--- src/rtl/jtag_tap_pkg.sv ---
// Shared types and constants for the JTAG TAP responder.
package jtag_tap_pkg;

  localparam int unsigned IR_W     = 4;
  localparam int unsigned IDCODE_W = 32;

  typedef enum logic [3:0] {
    TLR, RTI,
    SEL_DR, CAP_DR, SH_DR, EX1_DR, PAUSE_DR, EX2_DR, UPD_DR,
    SEL_IR, CAP_IR, SH_IR, EX1_IR, PAUSE_IR, EX2_IR, UPD_IR
  } tap_state_e;

  localparam logic [IR_W-1:0] INSTR_IDCODE  = 4'b0010;
  localparam logic [IR_W-1:0] INSTR_CONFREG = 4'b0111;
  localparam logic [IR_W-1:0] INSTR_USER    = 4'b0100;
  localparam logic [IR_W-1:0] INSTR_BYPASS  = 4'b1111;
  localparam logic [IR_W-1:0] IR_CAPTURE    = 4'b0101;

  // State decodes handed from the FSM to the register datapath.
  typedef struct packed {
    logic capture_dr;
    logic shift_dr;
    logic update_dr;
    logic capture_ir;
    logic shift_ir;
    logic enter_tlr;
    logic enter_upd_dr;
    logic enter_upd_ir;
  } tap_dec_t;

endpackage

--- src/rtl/jtag_tap_if.sv ---
// Pad-side and SoC-side signals of the TAP responder.
interface jtag_tap_if #(
  parameter int unsigned CONF_W = 9
) ();
  logic              jtag_tms_i;
  logic              jtag_tdi_i;
  logic              jtag_tdo_o;
  logic [CONF_W-1:0] confreg_o;
  logic [CONF_W-1:0] confreg_i;
  logic              user_sel_o;
  logic              capture_dr_o;
  logic              shift_dr_o;
  logic              update_dr_o;
  logic              user_tdi_o;
  logic              user_tdo_i;

  modport master (
    output jtag_tms_i, jtag_tdi_i, confreg_i, user_tdo_i,
    input  jtag_tdo_o, confreg_o, user_sel_o, capture_dr_o, shift_dr_o,
           update_dr_o, user_tdi_o
  );

  modport slave (
    input  jtag_tms_i, jtag_tdi_i, confreg_i, user_tdo_i,
    output jtag_tdo_o, confreg_o, user_sel_o, capture_dr_o, shift_dr_o,
           update_dr_o, user_tdi_o
  );
endinterface

--- src/rtl/jtag_tap_fsm.sv ---
// 16-state 1149.1 TAP controller with state decodes for the datapath.
module jtag_tap_fsm
  import jtag_tap_pkg::*;
(
  input  logic     clk,
  input  logic     rst_n,
  input  logic     tms,
  output tap_dec_t dec_c
);

  tap_state_e state_q;
  tap_state_e state_next_c;

  always_ff @(posedge clk or negedge rst_n) begin
    if (!rst_n) state_q <= TLR;
    else        state_q <= state_next_c;
  end

  always_comb begin
    state_next_c = state_q;
    unique case (state_q)
      TLR:      state_next_c = tms ? TLR      : RTI;
      RTI:      state_next_c = tms ? SEL_DR   : RTI;
      SEL_DR:   state_next_c = tms ? SEL_IR   : CAP_DR;
      CAP_DR:   state_next_c = tms ? EX1_DR   : SH_DR;
      SH_DR:    state_next_c = tms ? EX1_DR   : SH_DR;
      EX1_DR:   state_next_c = tms ? UPD_DR   : PAUSE_DR;
      PAUSE_DR: state_next_c = tms ? EX2_DR   : PAUSE_DR;
      EX2_DR:   state_next_c = tms ? UPD_DR   : SH_DR;
      UPD_DR:   state_next_c = tms ? SEL_DR   : RTI;
      SEL_IR:   state_next_c = tms ? TLR      : CAP_IR;
      CAP_IR:   state_next_c = tms ? EX1_IR   : SH_IR;
      SH_IR:    state_next_c = tms ? EX1_IR   : SH_IR;
      EX1_IR:   state_next_c = tms ? UPD_IR   : PAUSE_IR;
      PAUSE_IR: state_next_c = tms ? EX2_IR   : PAUSE_IR;
      EX2_IR:   state_next_c = tms ? UPD_IR   : SH_IR;
      UPD_IR:   state_next_c = tms ? SEL_DR   : RTI;
      default:  state_next_c = TLR;
    endcase
  end

  // Update/TLR effects land on the edge that enters the state, hence next-state decodes.
  always_comb begin
    dec_c              = '0;
    dec_c.capture_dr   = (state_q == CAP_DR);
    dec_c.shift_dr     = (state_q == SH_DR);
    dec_c.update_dr    = (state_q == UPD_DR);
    dec_c.capture_ir   = (state_q == CAP_IR);
    dec_c.shift_ir     = (state_q == SH_IR);
    dec_c.enter_tlr    = (state_next_c == TLR);
    dec_c.enter_upd_dr = (state_next_c == UPD_DR);
    dec_c.enter_upd_ir = (state_next_c == UPD_IR);
  end

endmodule

--- src/rtl/jtag_tap_ctrl.sv ---
// JTAG TAP responder: IR, BYPASS/IDCODE/CONFREG chains, USER hook, negedge TDO.
module jtag_tap_ctrl
  import jtag_tap_pkg::*;
#(
  parameter logic [IDCODE_W-1:0] IDCODE_VAL = 32'h2495_11C3,
  parameter int unsigned         CONF_W     = 9
) (
  input  logic       jtag_tck_i,
  input  logic       jtag_trst_ni,
  jtag_tap_if.slave  tap
);

  tap_dec_t dec_c;

  logic [IR_W-1:0]     ir_q;
  logic [IR_W-1:0]     ir_shift_q;
  logic                bypass_q;
  logic [IDCODE_W-1:0] idcode_q;
  logic [CONF_W-1:0]   conf_shift_q;
  logic [CONF_W-1:0]   confreg_q;
  logic                tdo_q;
  logic                tdo_c;

  logic sel_idcode_c;
  logic sel_conf_c;
  logic sel_user_c;
  logic sel_bypass_c;

  jtag_tap_fsm u_fsm (
    .clk   (jtag_tck_i),
    .rst_n (jtag_trst_ni),
    .tms   (tap.jtag_tms_i),
    .dec_c (dec_c)
  );

  // Unlisted instruction codes fall through to BYPASS.
  always_comb begin
    sel_idcode_c = (ir_q == INSTR_IDCODE);
    sel_conf_c   = (ir_q == INSTR_CONFREG);
    sel_user_c   = (ir_q == INSTR_USER);
    sel_bypass_c = !(sel_idcode_c || sel_conf_c || sel_user_c);
  end

  // Instruction register path.
  always_ff @(posedge jtag_tck_i or negedge jtag_trst_ni) begin
    if (!jtag_trst_ni) begin
      ir_q       <= INSTR_IDCODE;
      ir_shift_q <= '0;
    end else if (dec_c.enter_tlr) begin
      ir_q       <= INSTR_IDCODE;
      ir_shift_q <= '0;
    end else begin
      if (dec_c.capture_ir)    ir_shift_q <= IR_CAPTURE;
      else if (dec_c.shift_ir) ir_shift_q <= {tap.jtag_tdi_i, ir_shift_q[IR_W-1:1]};
      if (dec_c.enter_upd_ir)  ir_q <= ir_shift_q;
    end
  end

  // Data register chains; USER data lives outside this block.
  always_ff @(posedge jtag_tck_i or negedge jtag_trst_ni) begin
    if (!jtag_trst_ni) begin
      bypass_q     <= 1'b0;
      idcode_q     <= '0;
      conf_shift_q <= '0;
      confreg_q    <= '0;
    end else if (dec_c.enter_tlr) begin
      bypass_q     <= 1'b0;
      idcode_q     <= '0;
      conf_shift_q <= '0;
      confreg_q    <= '0;
    end else begin
      if (dec_c.capture_dr) begin
        bypass_q <= 1'b0;
        if (sel_idcode_c) idcode_q     <= IDCODE_VAL;
        if (sel_conf_c)   conf_shift_q <= tap.confreg_i;
      end else if (dec_c.shift_dr) begin
        if (sel_bypass_c) bypass_q     <= tap.jtag_tdi_i;
        if (sel_idcode_c) idcode_q     <= {tap.jtag_tdi_i, idcode_q[IDCODE_W-1:1]};
        if (sel_conf_c)   conf_shift_q <= {tap.jtag_tdi_i, conf_shift_q[CONF_W-1:1]};
      end
      if (dec_c.enter_upd_dr && sel_conf_c) confreg_q <= conf_shift_q;
    end
  end

  always_comb begin
    tdo_c = 1'b0;
    if (dec_c.shift_ir) begin
      tdo_c = ir_shift_q[0];
    end else if (dec_c.shift_dr) begin
      if (sel_user_c)        tdo_c = tap.user_tdo_i;
      else if (sel_idcode_c) tdo_c = idcode_q[0];
      else if (sel_conf_c)   tdo_c = conf_shift_q[0];
      else                   tdo_c = bypass_q;
    end
  end

  // TDO launches on the falling edge so the initiator can sample it on the next rise.
  always_ff @(negedge jtag_tck_i or negedge jtag_trst_ni) begin
    if (!jtag_trst_ni) tdo_q <= 1'b0;
    else               tdo_q <= tdo_c;
  end

  assign tap.jtag_tdo_o   = tdo_q;
  assign tap.confreg_o    = confreg_q;
  assign tap.user_sel_o   = sel_user_c;
  assign tap.capture_dr_o = sel_user_c && dec_c.capture_dr;
  assign tap.shift_dr_o   = sel_user_c && dec_c.shift_dr;
  assign tap.update_dr_o  = sel_user_c && dec_c.update_dr;
  assign tap.user_tdi_o   = tap.jtag_tdi_i;

endmodule

--- src/flat_wrapper.sv ---
// flat-port wrapper written by rule: the top's interface ports become plain ports
module jtag_tap_ctrl_flat import jtag_tap_pkg::*;
#(
  parameter logic [IDCODE_W-1:0] IDCODE_VAL = 32'h2495_11C3,
  parameter int unsigned         CONF_W     = 9
)
  (jtag_tck_i, jtag_trst_ni, tap_jtag_tms_i, tap_jtag_tdi_i, tap_confreg_i, tap_user_tdo_i, tap_jtag_tdo_o, tap_confreg_o, tap_user_sel_o, tap_capture_dr_o, tap_shift_dr_o, tap_update_dr_o, tap_user_tdi_o);
  jtag_tap_if #(.CONF_W(CONF_W)) tap_i ();
  input  logic jtag_tck_i;
  input  logic jtag_trst_ni;
  input wire logic [$bits(tap_i.jtag_tms_i)-1:0] tap_jtag_tms_i;
  input wire logic [$bits(tap_i.jtag_tdi_i)-1:0] tap_jtag_tdi_i;
  input wire logic [$bits(tap_i.confreg_i)-1:0] tap_confreg_i;
  input wire logic [$bits(tap_i.user_tdo_i)-1:0] tap_user_tdo_i;
  output wire logic [$bits(tap_i.jtag_tdo_o)-1:0] tap_jtag_tdo_o;
  output wire logic [$bits(tap_i.confreg_o)-1:0] tap_confreg_o;
  output wire logic [$bits(tap_i.user_sel_o)-1:0] tap_user_sel_o;
  output wire logic [$bits(tap_i.capture_dr_o)-1:0] tap_capture_dr_o;
  output wire logic [$bits(tap_i.shift_dr_o)-1:0] tap_shift_dr_o;
  output wire logic [$bits(tap_i.update_dr_o)-1:0] tap_update_dr_o;
  output wire logic [$bits(tap_i.user_tdi_o)-1:0] tap_user_tdi_o;
  assign tap_i.jtag_tms_i = tap_jtag_tms_i;
  assign tap_i.jtag_tdi_i = tap_jtag_tdi_i;
  assign tap_i.confreg_i = tap_confreg_i;
  assign tap_i.user_tdo_i = tap_user_tdo_i;
  assign tap_jtag_tdo_o = tap_i.jtag_tdo_o;
  assign tap_confreg_o = tap_i.confreg_o;
  assign tap_user_sel_o = tap_i.user_sel_o;
  assign tap_capture_dr_o = tap_i.capture_dr_o;
  assign tap_shift_dr_o = tap_i.shift_dr_o;
  assign tap_update_dr_o = tap_i.update_dr_o;
  assign tap_user_tdi_o = tap_i.user_tdi_o;
  jtag_tap_ctrl #(.IDCODE_VAL(IDCODE_VAL), .CONF_W(CONF_W)) u_core (.jtag_tck_i(jtag_tck_i), .jtag_trst_ni(jtag_trst_ni), .tap(tap_i));
endmodule
--- config.mk ---
export PLATFORM = ihp-sg13g2
export DESIGN_NAME = jtag_tap_ctrl_flat
export DESIGN_NICKNAME = d
export VERILOG_FILES = /design/src/rtl/jtag_tap_pkg.sv /design/src/rtl/jtag_tap_if.sv /design/src/rtl/jtag_tap_fsm.sv /design/src/rtl/jtag_tap_ctrl.sv /design/src/flat_wrapper.sv
export SDC_FILE = /design/constraint.sdc
export NUM_CORES = 1
export LEC_CHECK = 0
export BUFFER_PORTS_ARGS = -buffer_cell sg13g2_buf_1
export CAP_MARGIN = 20
export CORE_UTILIZATION = 35
export CTS_CLUSTER_SIZE = 5
export DETAILED_ROUTE_END_ITERATION = 12
export GPL_TIMING_DRIVEN = 0
export SETUP_SLACK_MARGIN = 0.3
export SYNTH_ARGS = -nofsm -noshare
export SYNTH_HDL_FRONTEND = slang
export SYNTH_HIERARCHICAL = 1
export SYNTH_SLANG_ARGS = --single-unit
--- constraint.sdc ---
create_clock -name jtag_tck_i -period 2.49 [get_ports jtag_tck_i]
set_input_delay 0.1245 -clock jtag_tck_i [delete_from_list [all_inputs] [get_ports jtag_tck_i]]
set_output_delay 0.1245 -clock jtag_tck_i [all_outputs]
set_load 0.005 [all_outputs]
==> Word level (Yosys, flattened, before mapping) <==
Index checks and enable logic that the tools add are counted.
{ "classes": {"addsub": 0, "multipliers": 0, "n_div": 0, "n_lt_le_gt_ge": 0, "n_eq_ne": 25, "shift": 0, "muxes": 39, "bitwise_logic": 0, "n_reduce_logical": 18} }
{ "op_table": {"columns": ["op", "count"], "rows": [
  ["2-to-1 mux 32 bit", 5],
  ["2-to-1 mux 9 bit", 7],
  ["case mux 4 bit (12 select lines)", 1],
  ["equality test 4 bit (second input constant)", 10],
  ["2-to-1 mux 4 bit", 9],
  ["equality test 4 x 3 -> 1 bit (second input constant)", 6],
  ["equality test 4 x 2 -> 1 bit (second input constant)", 3],
  ["2-to-1 mux 1 bit", 12],
  ["!= test 3 bit (second input constant)", 4],
  ["zero test 4 bit", 2],
  ["2-to-1 mux 2 bit", 3],
  ["2-to-1 mux 3 bit", 2],
  ["AND reduction 3 bit", 2],
  ["nonzero test 3 bit", 2],
  ["equality test 4 x 1 -> 1 bit (second input constant)", 1],
  ["logical AND 1 bit", 4],
  ["nonzero test 2 bit", 2],
  ["OR reduction 2 bit", 2],
  ["!= test 3 x 1 -> 1 bit (second input constant)", 1],
  ["OR reduction 3 bit", 1],
  ["logical OR 1 bit", 2],
  ["AND reduction 2 bit", 1]
]} }
{ "totals": {"register_bits": 64, "latchBits": 0, "mem_bits_rw": 0, "romBits": 0, "input_bits": 14, "out_inout_bits": 15, "mem_count": 0} }

==> Depth between registers and ports, before layout <==
Gate-level depths: netlist of the first run.
{ "depth": {"word_depth": 7, "ltp_mapped": 9, "ltp_nobuf": 7} }

==> By module <==
The synthesis of the first run kept the hierarchy.
{ "modules_own_cells": {"columns": ["mod", "n_inst", "cells_each", "area_per_inst_um2", "seq_area_each_um2"], "rows": [
  ["jtag_tap_ctrl", 1, 285, 5236.3, 2939.3],
  ["jtag_tap_fsm", 1, 58, 693.0, 196.0]
]} }

==> metrics.md, run 1 <==
| Metric | Value |
|---|---|
| Area growth syn-to-layout | 20.6% |
| N_diodes | 0 |
| CP arrival | 1.20 ns |
| Nets | 464 |
| Port Buffer Count | 28 |
| Mapped cell area | 5930 um2 |
| DRC | 0 |
| Commonest cells after routing, fill and taps aside | 89 x buf_1, 60 x dfrbpq_1, 41 x nand2_1 |
| HPWL Detailed | 7590 um |
| Commonest non-fill, non-tap cell in the layout | buf_1 |
| Finish-stage setup viols | 0 |
| Core ar. | 16700 um2 |
| H-tree levels | 4 |
| First-pass GRT wire length | 17600 um |
| Placer Congestion | 0.481 |
| Root buf cell | buf_4 |
| Clock Latency Late Sink | 0.33 ns |
| VDD IR max | 6.71 mV |
| Sum Neg Setup Slack | 0 ns |
| Vias per cell | 6.06 |
| Die width | 165 um |
| Die Area | 27300 um2 |
| HP Class | in2reg |
| CTS clk-pin slew, worst paths | 0.03 ns |
| Sw Share | 24.8% |
| Seq pwr share | 48.2% |
| Setup CP Type | reg2reg |
| Pin count of the biggest net entering global routing | 17 |
| GRT Total Usage | 5.73% |
| RSZ-0062 raised after global routing | yes |
| Slew @ Worst Pin | 0.412 ns |
| Initial antenna violation count | 0 |
| Crit path cell chain | buf_8 > buf_16 > nor3_2 > buf_2 > inv_2 > nor3_1 > a21o_1 |
| Part of the power in combinational logic | 32.3% |
| Final ANT Viol Nets | 0 |
| Tap Count | 0 |
| Max-fanout violation count | 1 |
| Share of cells above drive strength 1 | 13.8% |
| Max-cap violations | 0 |
| Distinct cells, synth | 30 |
| Hold violation count in the final report | 0 |
| P_int | 2.97 mW |
| Die H | 165 um |
| CP peak stage delay | 0.19 ns |
| Register bit total from synthesis | 64 |
| CTS buffer count | 17 |
| Setup crit end kind | register |
| CTS Sinks | 64 |
| Clock group share of total power | 19.5% |
| I/O Pins | 29 |
| Finished Layout Cells | 449 |
| Top_reg_cell synth | dfrbpq_1 |
| Critical Path RT | 1.45 ns |
| Standard-cell rows | 34 |
| Initial core utilization | 35.6% |
| Clock skew | 0.0118 ns |
| CTS tree | done |
| Drt first pass iters | 4 |
| Synth Instances | 343 |
| Post-synthesis sequential area ratio | 52.9% |
| Failing checks | fanout limit |
| Critical path's slowest cell | dfrbpq_2 |
| Vias in the first global route | 2876 |
| P_sw | 0.981 mW |
| CP startpoint kind | register |
| Worst-case clock buffer depth | 2 |
| Slew Limit Fails | 0 |
| Syn nets | 357 |
| Max-slew headroom | 83.6% |
| Iter 0 DRT Violations | 129 |
| Cells after DPL | 404 |
| Avg Cell Area, Syn | 17.3 um2 |
| Wire per inst | 23.8 um |
| Static leakage | 641 nW |
| Via count | 2722 |
| GR Overflow Total | 0 |
| Pwr dens | 553 nW/um2 |
| Outcome | complete, but fails checks |
| Routed Wire Length | 10700 um |
| Worst Path Max Fanout | 4 |
| Ys Warns | 5 |
==> through the flow <==
step,hold WS (ns),total power [mW],util (%),worst slack (ns),instance area (um2)
floorplan,0.222,2.69,-,0.336,5930
finish,0.0734,3.95,42.9,0.245,7150
global route,0.0542,4.16,42.9,0.199,7150
global placement,0.284,2.88,36.8,-0.666,6130
CTS,0.0531,3.88,42.4,0.254,7060
detailed placement,0.288,2.97,38.3,-0.0629,6370
==> Yosys cell counts, types with 2 or more instances <==
cell	count	area, um2
a21o_1	24	305
a21oi_1	35	318
a22oi_1	3	32.5
and2_1	25	227
buf_1	11	79.8
buf_2	7	63.5
buf_8	4	94.3
dfrbpq_1	64	3140
inv_1	5	27.2
inv_2	2	14.5
mux2_1	22	399
nand2_1	43	312
nand2b_1	18	163
nand3_1	2	18.1
nand4_1	2	21.8
nor2_1	36	261
nor2b_1	6	54.4
nor2b_2	2	25.4
nor3_1	10	90.7
nor3_2	2	32.7
o21ai_1	9	81.6
or2_1	2	18.1
or2_2	2	21.8
==> power by group through the flow <==
stage / Clock, mW / Combinational [mW] / Sequential (mW)
6_report: 0.772 / 1.28 / 1.90
5_1_grt: 0.833 / 1.40 / 1.92
4_1_cts: 0.785 / 1.19 / 1.90
3_5_place_dp: 0.00300 / 1.05 / 1.92
3_3_place_gp: 0.00300 / 0.968 / 1.91
2_1_floorplan: 0.00300 / 0.808 / 1.88
==> worst max-delay path: cells and delay by family (launching register included) <==
kind	cells	cell delay [ns]
buf+inv	4	0.32
simple gates	2	0.24
flops	1	0.19
compound gates	1	0.13
==> layout make-up <==
cell class	count	area, um2
multi-input cells	248	2480
flip-flops and latches	64	3140
plain buffers	24	314
fillers	984	9500
inverters	6	38.1
clock buffers	18	399
clock inverters	1	5.44
repair buffers	88	771
==> registers in the layout, summed over array words and instances, names as in the netlist <==
register,flops
u_core/bypass_q,1
u_core/conf_shift_q,9
u_core/idcode_q,32
u_core/ir_q,4
u_core/ir_shift_q,4
u_core/tap.confreg_o,9
u_core/tap.jtag_tdo_o,1
u_core/u_fsm/state_q,4
==> worst paths after layout <==
check,startpoint,cells after the start,end,slack (ns)
setup / recovery,u_core/u_fsm/state_q[1],7,u_core/tap.jtag_tdo_o,0.25
hold / removal,tap_jtag_tdi_i,3,u_core/bypass_q,0.07
setup reg to reg,u_core/u_fsm/state_q[1],7,u_core/tap.jtag_tdo_o,0.25
hold reg to reg,u_core/tap.confreg_o[5],2,u_core/tap.confreg_o[5],0.29
max in group asynchronous,jtag_trst_ni,2,u_core/tap.jtag_tdo_o,1.02
min in group asynchronous,jtag_trst_ni,2,u_core/idcode_q[9],0.17
==> logic make-up (layout without fill, tap and decap cells) <==
family                 Yosys count  after routing  share of synthesized area [%]
AOI/OAI and AO/OA               72             72                           12.7
buffers and inverters           31            137                           5.72
DFF                             64             64                           52.9
muxes                           22             22                           6.73
and+or+nand+nor                154            154                           22.0
==> metal layers <==
layer	GRT usage (%)	up-vias	wire length [um]
Metal5	0	-	0
Metal4	0	0	288
Metal3	9.41	48	5030
Metal2	14.0	1264	5380
Metal1	-	1410	-
==> timing repair <==
item	CTS	global route
pin swaps	3	3
cloned	0	0
gates resized for setup	23	11
setup endpoints to repair	1	33
hold buffers	0	0
setup buffers	22	5
(Power assumes the default switching activity.)
==> run 2: changes to the inputs <==
--- a/config.mk
+++ b/config.mk
@@ -11,6 +11,7 @@
 export CTS_CLUSTER_SIZE = 5
 export DETAILED_ROUTE_END_ITERATION = 12
 export GPL_TIMING_DRIVEN = 0
+export MAX_ROUTING_LAYER = Metal4
 export SETUP_SLACK_MARGIN = 0.3
 export SYNTH_ARGS = -nofsm -noshare
 export SYNTH_HDL_FRONTEND = slang
==> constraint.sdc (replaced) <==
create_clock -name jtag_tck_i -period 2.49 [get_ports jtag_tck_i]
set_input_delay 0.3735 -clock jtag_tck_i [delete_from_list [all_inputs] [get_ports jtag_tck_i]]
set_output_delay 0.3735 -clock jtag_tck_i [all_outputs]
set_load 0.005 [all_outputs]
==> run 2 against run 1 <==
The flow still finishes with violations (fanout limit). Register-to-register slack worse by 0.03 ns. First-iteration DRC count grew 25%. Sequential share of layout area shrank 0.16 points. Critical path type unchanged. Largest cell class unchanged. Critical endpoint unchanged.
==> metrics.md, run 2 (same netlist as run 1, synthesis figures left out) <==
| Metric | Value |
|---|---|
| RSZ-0062 raised after global routing | yes |
| Die H | 165 um (unchanged) |
| Via count | 2721 (-0.037%) |
| Finish-stage setup viols | 0 (unchanged) |
| Drt first pass iters | 4 (unchanged) |
| Standard-cell rows | 34 (unchanged) |
| Share of cells above drive strength 1 | 13.7% (-0.092 points) |
| Port Buffer Count | 28 (unchanged) |
| Initial antenna violation count | 0 (unchanged) |
| Area growth syn-to-layout | 21.0% |
| Clock Latency Late Sink | 0.33 ns (about the same) |
| Iter 0 DRT Violations | 161 (+25%) |
| GR Overflow Total | 0 (unchanged) |
| Core ar. | 16700 um2 (unchanged) |
| Worst R2R Setup Slack | 0.22 ns (-0.03 ns) |
| R2R depth | 7 (unchanged) |
| Pwr dens | 554 nW/um2 (+0.18%) |
| P_sw | 0.993 mW (+1.2%) |
| Max-cap violations | 0 (unchanged) |
| Cell family with most CP delay | buffers and inverters |
| Commonest cells after routing, fill and taps aside | 91 x buf_1, 61 x dfrbpq_1, 41 x nand2_1 |
| Die width | 165 um (unchanged) |
| Pin count of the biggest net entering global routing | 17 (unchanged) |
| R2R Path Start | u_core/u_fsm/state_q[0] |
| First-pass GRT wire length | 17700 um (+0.37%) |
| Final ANT Viol Nets | 0 (unchanged) |
| Setup crit end kind | register |
| CP peak stage delay | 0.19 ns (about the same) |
| CTS tree | done |
| Sw Share | 25.0% (+0.17 points) |
| Number of flip-flops in the largest register | 32 (unchanged) |
| Max-fanout violation count | 1 (unchanged) |
| DRC | 0 (unchanged) |
| I/O Pins | 29 (unchanged) |
| Initial core utilization | 35.6% (unchanged) |
| Setup CP Type | reg2reg |
| Tap Count | 0 (unchanged) |
| Outcome | complete, but fails checks |
| Hold violation count in the final report | 0 (unchanged) |
| Die Area | 27300 um2 (unchanged) |
| Critical R2R Capture | u_core/tap.jtag_tdo_o |
| Layout fillers | 986 (+0.20%) |
| Tot Pwr | 3.97 mW (+0.48%) |
| Clock skew | 0.00990 ns (-0.00190 ns) |
| Final worst slack | 0.220 ns (-0.0251 ns) |
| Critical Path RT | 1.45 ns (about the same) |
| HP Class | reg2reg |
| Failing checks | fanout limit |
| CTS buffer count | 17 (unchanged) |
| GRT Total Usage | 7.94% (+2.2 points) |
| N_diodes | 0 (unchanged) |
| CP bufs+invs | 4 (unchanged) |
| CP endpoint | u_core/tap.jtag_tdo_o |
| Crit path cell chain | buf_8 > buf_16 > nor3_2 > buf_2 > inv_2 > nor3_1 > a21o_1 |
| Routed Wire Length | 10800 um (+0.63%) |
| Worst-case clock buffer depth | 2 (unchanged) |
| Placer Congestion | 0.595 (+24%) |
| Setup crit start | u_core/u_fsm/state_q[0] |
| Max-slew headroom | 83.1% (-0.46 points) |
| HPWL Detailed | 7590 um (unchanged) |
| Critical path's slowest cell | dfrbpq_2 |
| CP startpoint kind | register |
| Commonest non-fill, non-tap cell in the layout | buf_1 |
| Wire per inst | 23.8 um (about the same) |
| Setup Slack @ Placement | -0.0629 ns (unchanged) |
| Slew Limit Fails | 0 (unchanged) |
| Clock group share of total power | 19.5% (about the same) |
| CP arrival | 1.23 ns (+0.03 ns) |
| Static leakage | 639 nW (-0.26%) |
| H-tree levels | 4 (unchanged) |
| Vias per cell | 6.02 (-0.70%) |
| P_int | 2.98 mW (+0.25%) |
| Part of the power in combinational logic | 32.6% (+0.3 points) |
| Levels on crit path | 7 (unchanged) |
| Top reg by flops | u_core/idcode_q |
| Worst Path Max Fanout | 6 (+2) |
| Nets | 467 (+0.65%) |
| Vias in the first global route | 2872 (-0.14%) |
| CTS clk-pin slew, worst paths | 0.03 ns (about the same) |
| VDD IR max | 6.75 mV (+0.57%) |
| Slew @ Worst Pin | 0.424 ns (+0.0116 ns) |
| Seq pwr share | 47.9% (-0.3 points) |
| CTS Sinks | 64 (unchanged) |
| Root buf cell | buf_4 |
run 2: layer usage:
| layer | GRT usage (%) | vias to the layer above | routed length (um) |
|---|---|---|---|
| Metal5 | - | - | 0 |
| Metal3 | 9.47 | 50 | 5040 |
| Metal1 | - | 1416 | - |
| Metal2 | 13.9 | 1255 | 5540 |
| Metal4 | 0 | 0 | 182 |
run 2: final cells by class:
class	instances	area (um2)	area share (%)
buffer	24	314	4.38
clock buffer	18	399	5.56
clock inverter	1	5.44	0.0759
inverter	6	38.1	0.531
multi-input combinational	248	2480	34.6
sequential	64	3140	43.8
timing repair buffer	91	795	11.1
run 2: worst min-delay path: stages, from the launching register on:
cell and delay [ns]:
dfrbpq_1 0.17, nand2_1 0.03, a21oi_1 0.05
run 2: metrics by stage:
| stage | util (%) | hold WS [ns] | cell area (um2) | setup TNS, ns | instances |
|---|---|---|---|---|---|
| after global placement | 36.8 | 0.284 | 6130 | -0.915 | 371 |
| after global routing | 43.1 | 0.306 | 7170 | 0 | 452 |
| after floorplan | - | 0.279 | 5930 | 0 | 343 |
| after detailed placement | 38.3 | 0.288 | 6370 | -0.0629 | 404 |
| final | 43.1 | 0.294 | 7170 | 0 | 452 |
| after CTS | 42.4 | 0.297 | 7060 | 0 | 444 |
run 2: timing repair:
item / in CTS / in global routing
hold buffers: 0 / 0
resized for setup: 24 / 10
setup buffers: 22 / 8
endpoints found under the setup margin: 2 / 34
gates cloned: 0 / 0
pin swaps: 3 / 3
run 2: power groups by stage:
stage / Combinational [mW] / Sequential [mW] / Clock (mW)
2_1_floorplan: 0.808 / 1.88 / 0.00300
3_3_place_gp: 0.968 / 1.91 / 0.00300
3_5_place_dp: 1.05 / 1.92 / 0.00300
4_1_cts: 1.19 / 1.90 / 0.785
5_1_grt: 1.42 / 1.92 / 0.833
6_report: 1.30 / 1.90 / 0.774
run 2: worst min-delay path by stage:
stage                            start                      end  slack, ns  depth (start not counted)
2_1_floorplan     u_core/ir_shift_q[3]           u_core/ir_q[3]       0.28                          2
3_3_place_gp   u_core/tap.confreg_o[4]  u_core/tap.confreg_o[4]       0.28                          2
3_5_place_dp   u_core/tap.confreg_o[5]  u_core/tap.confreg_o[5]       0.29                          2
4_1_cts        u_core/tap.confreg_o[5]  u_core/tap.confreg_o[5]       0.30                          2
5_1_grt                 tap_jtag_tdi_i          u_core/bypass_q       0.31                          3
6_report       u_core/tap.confreg_o[5]  u_core/tap.confreg_o[5]       0.29                          2
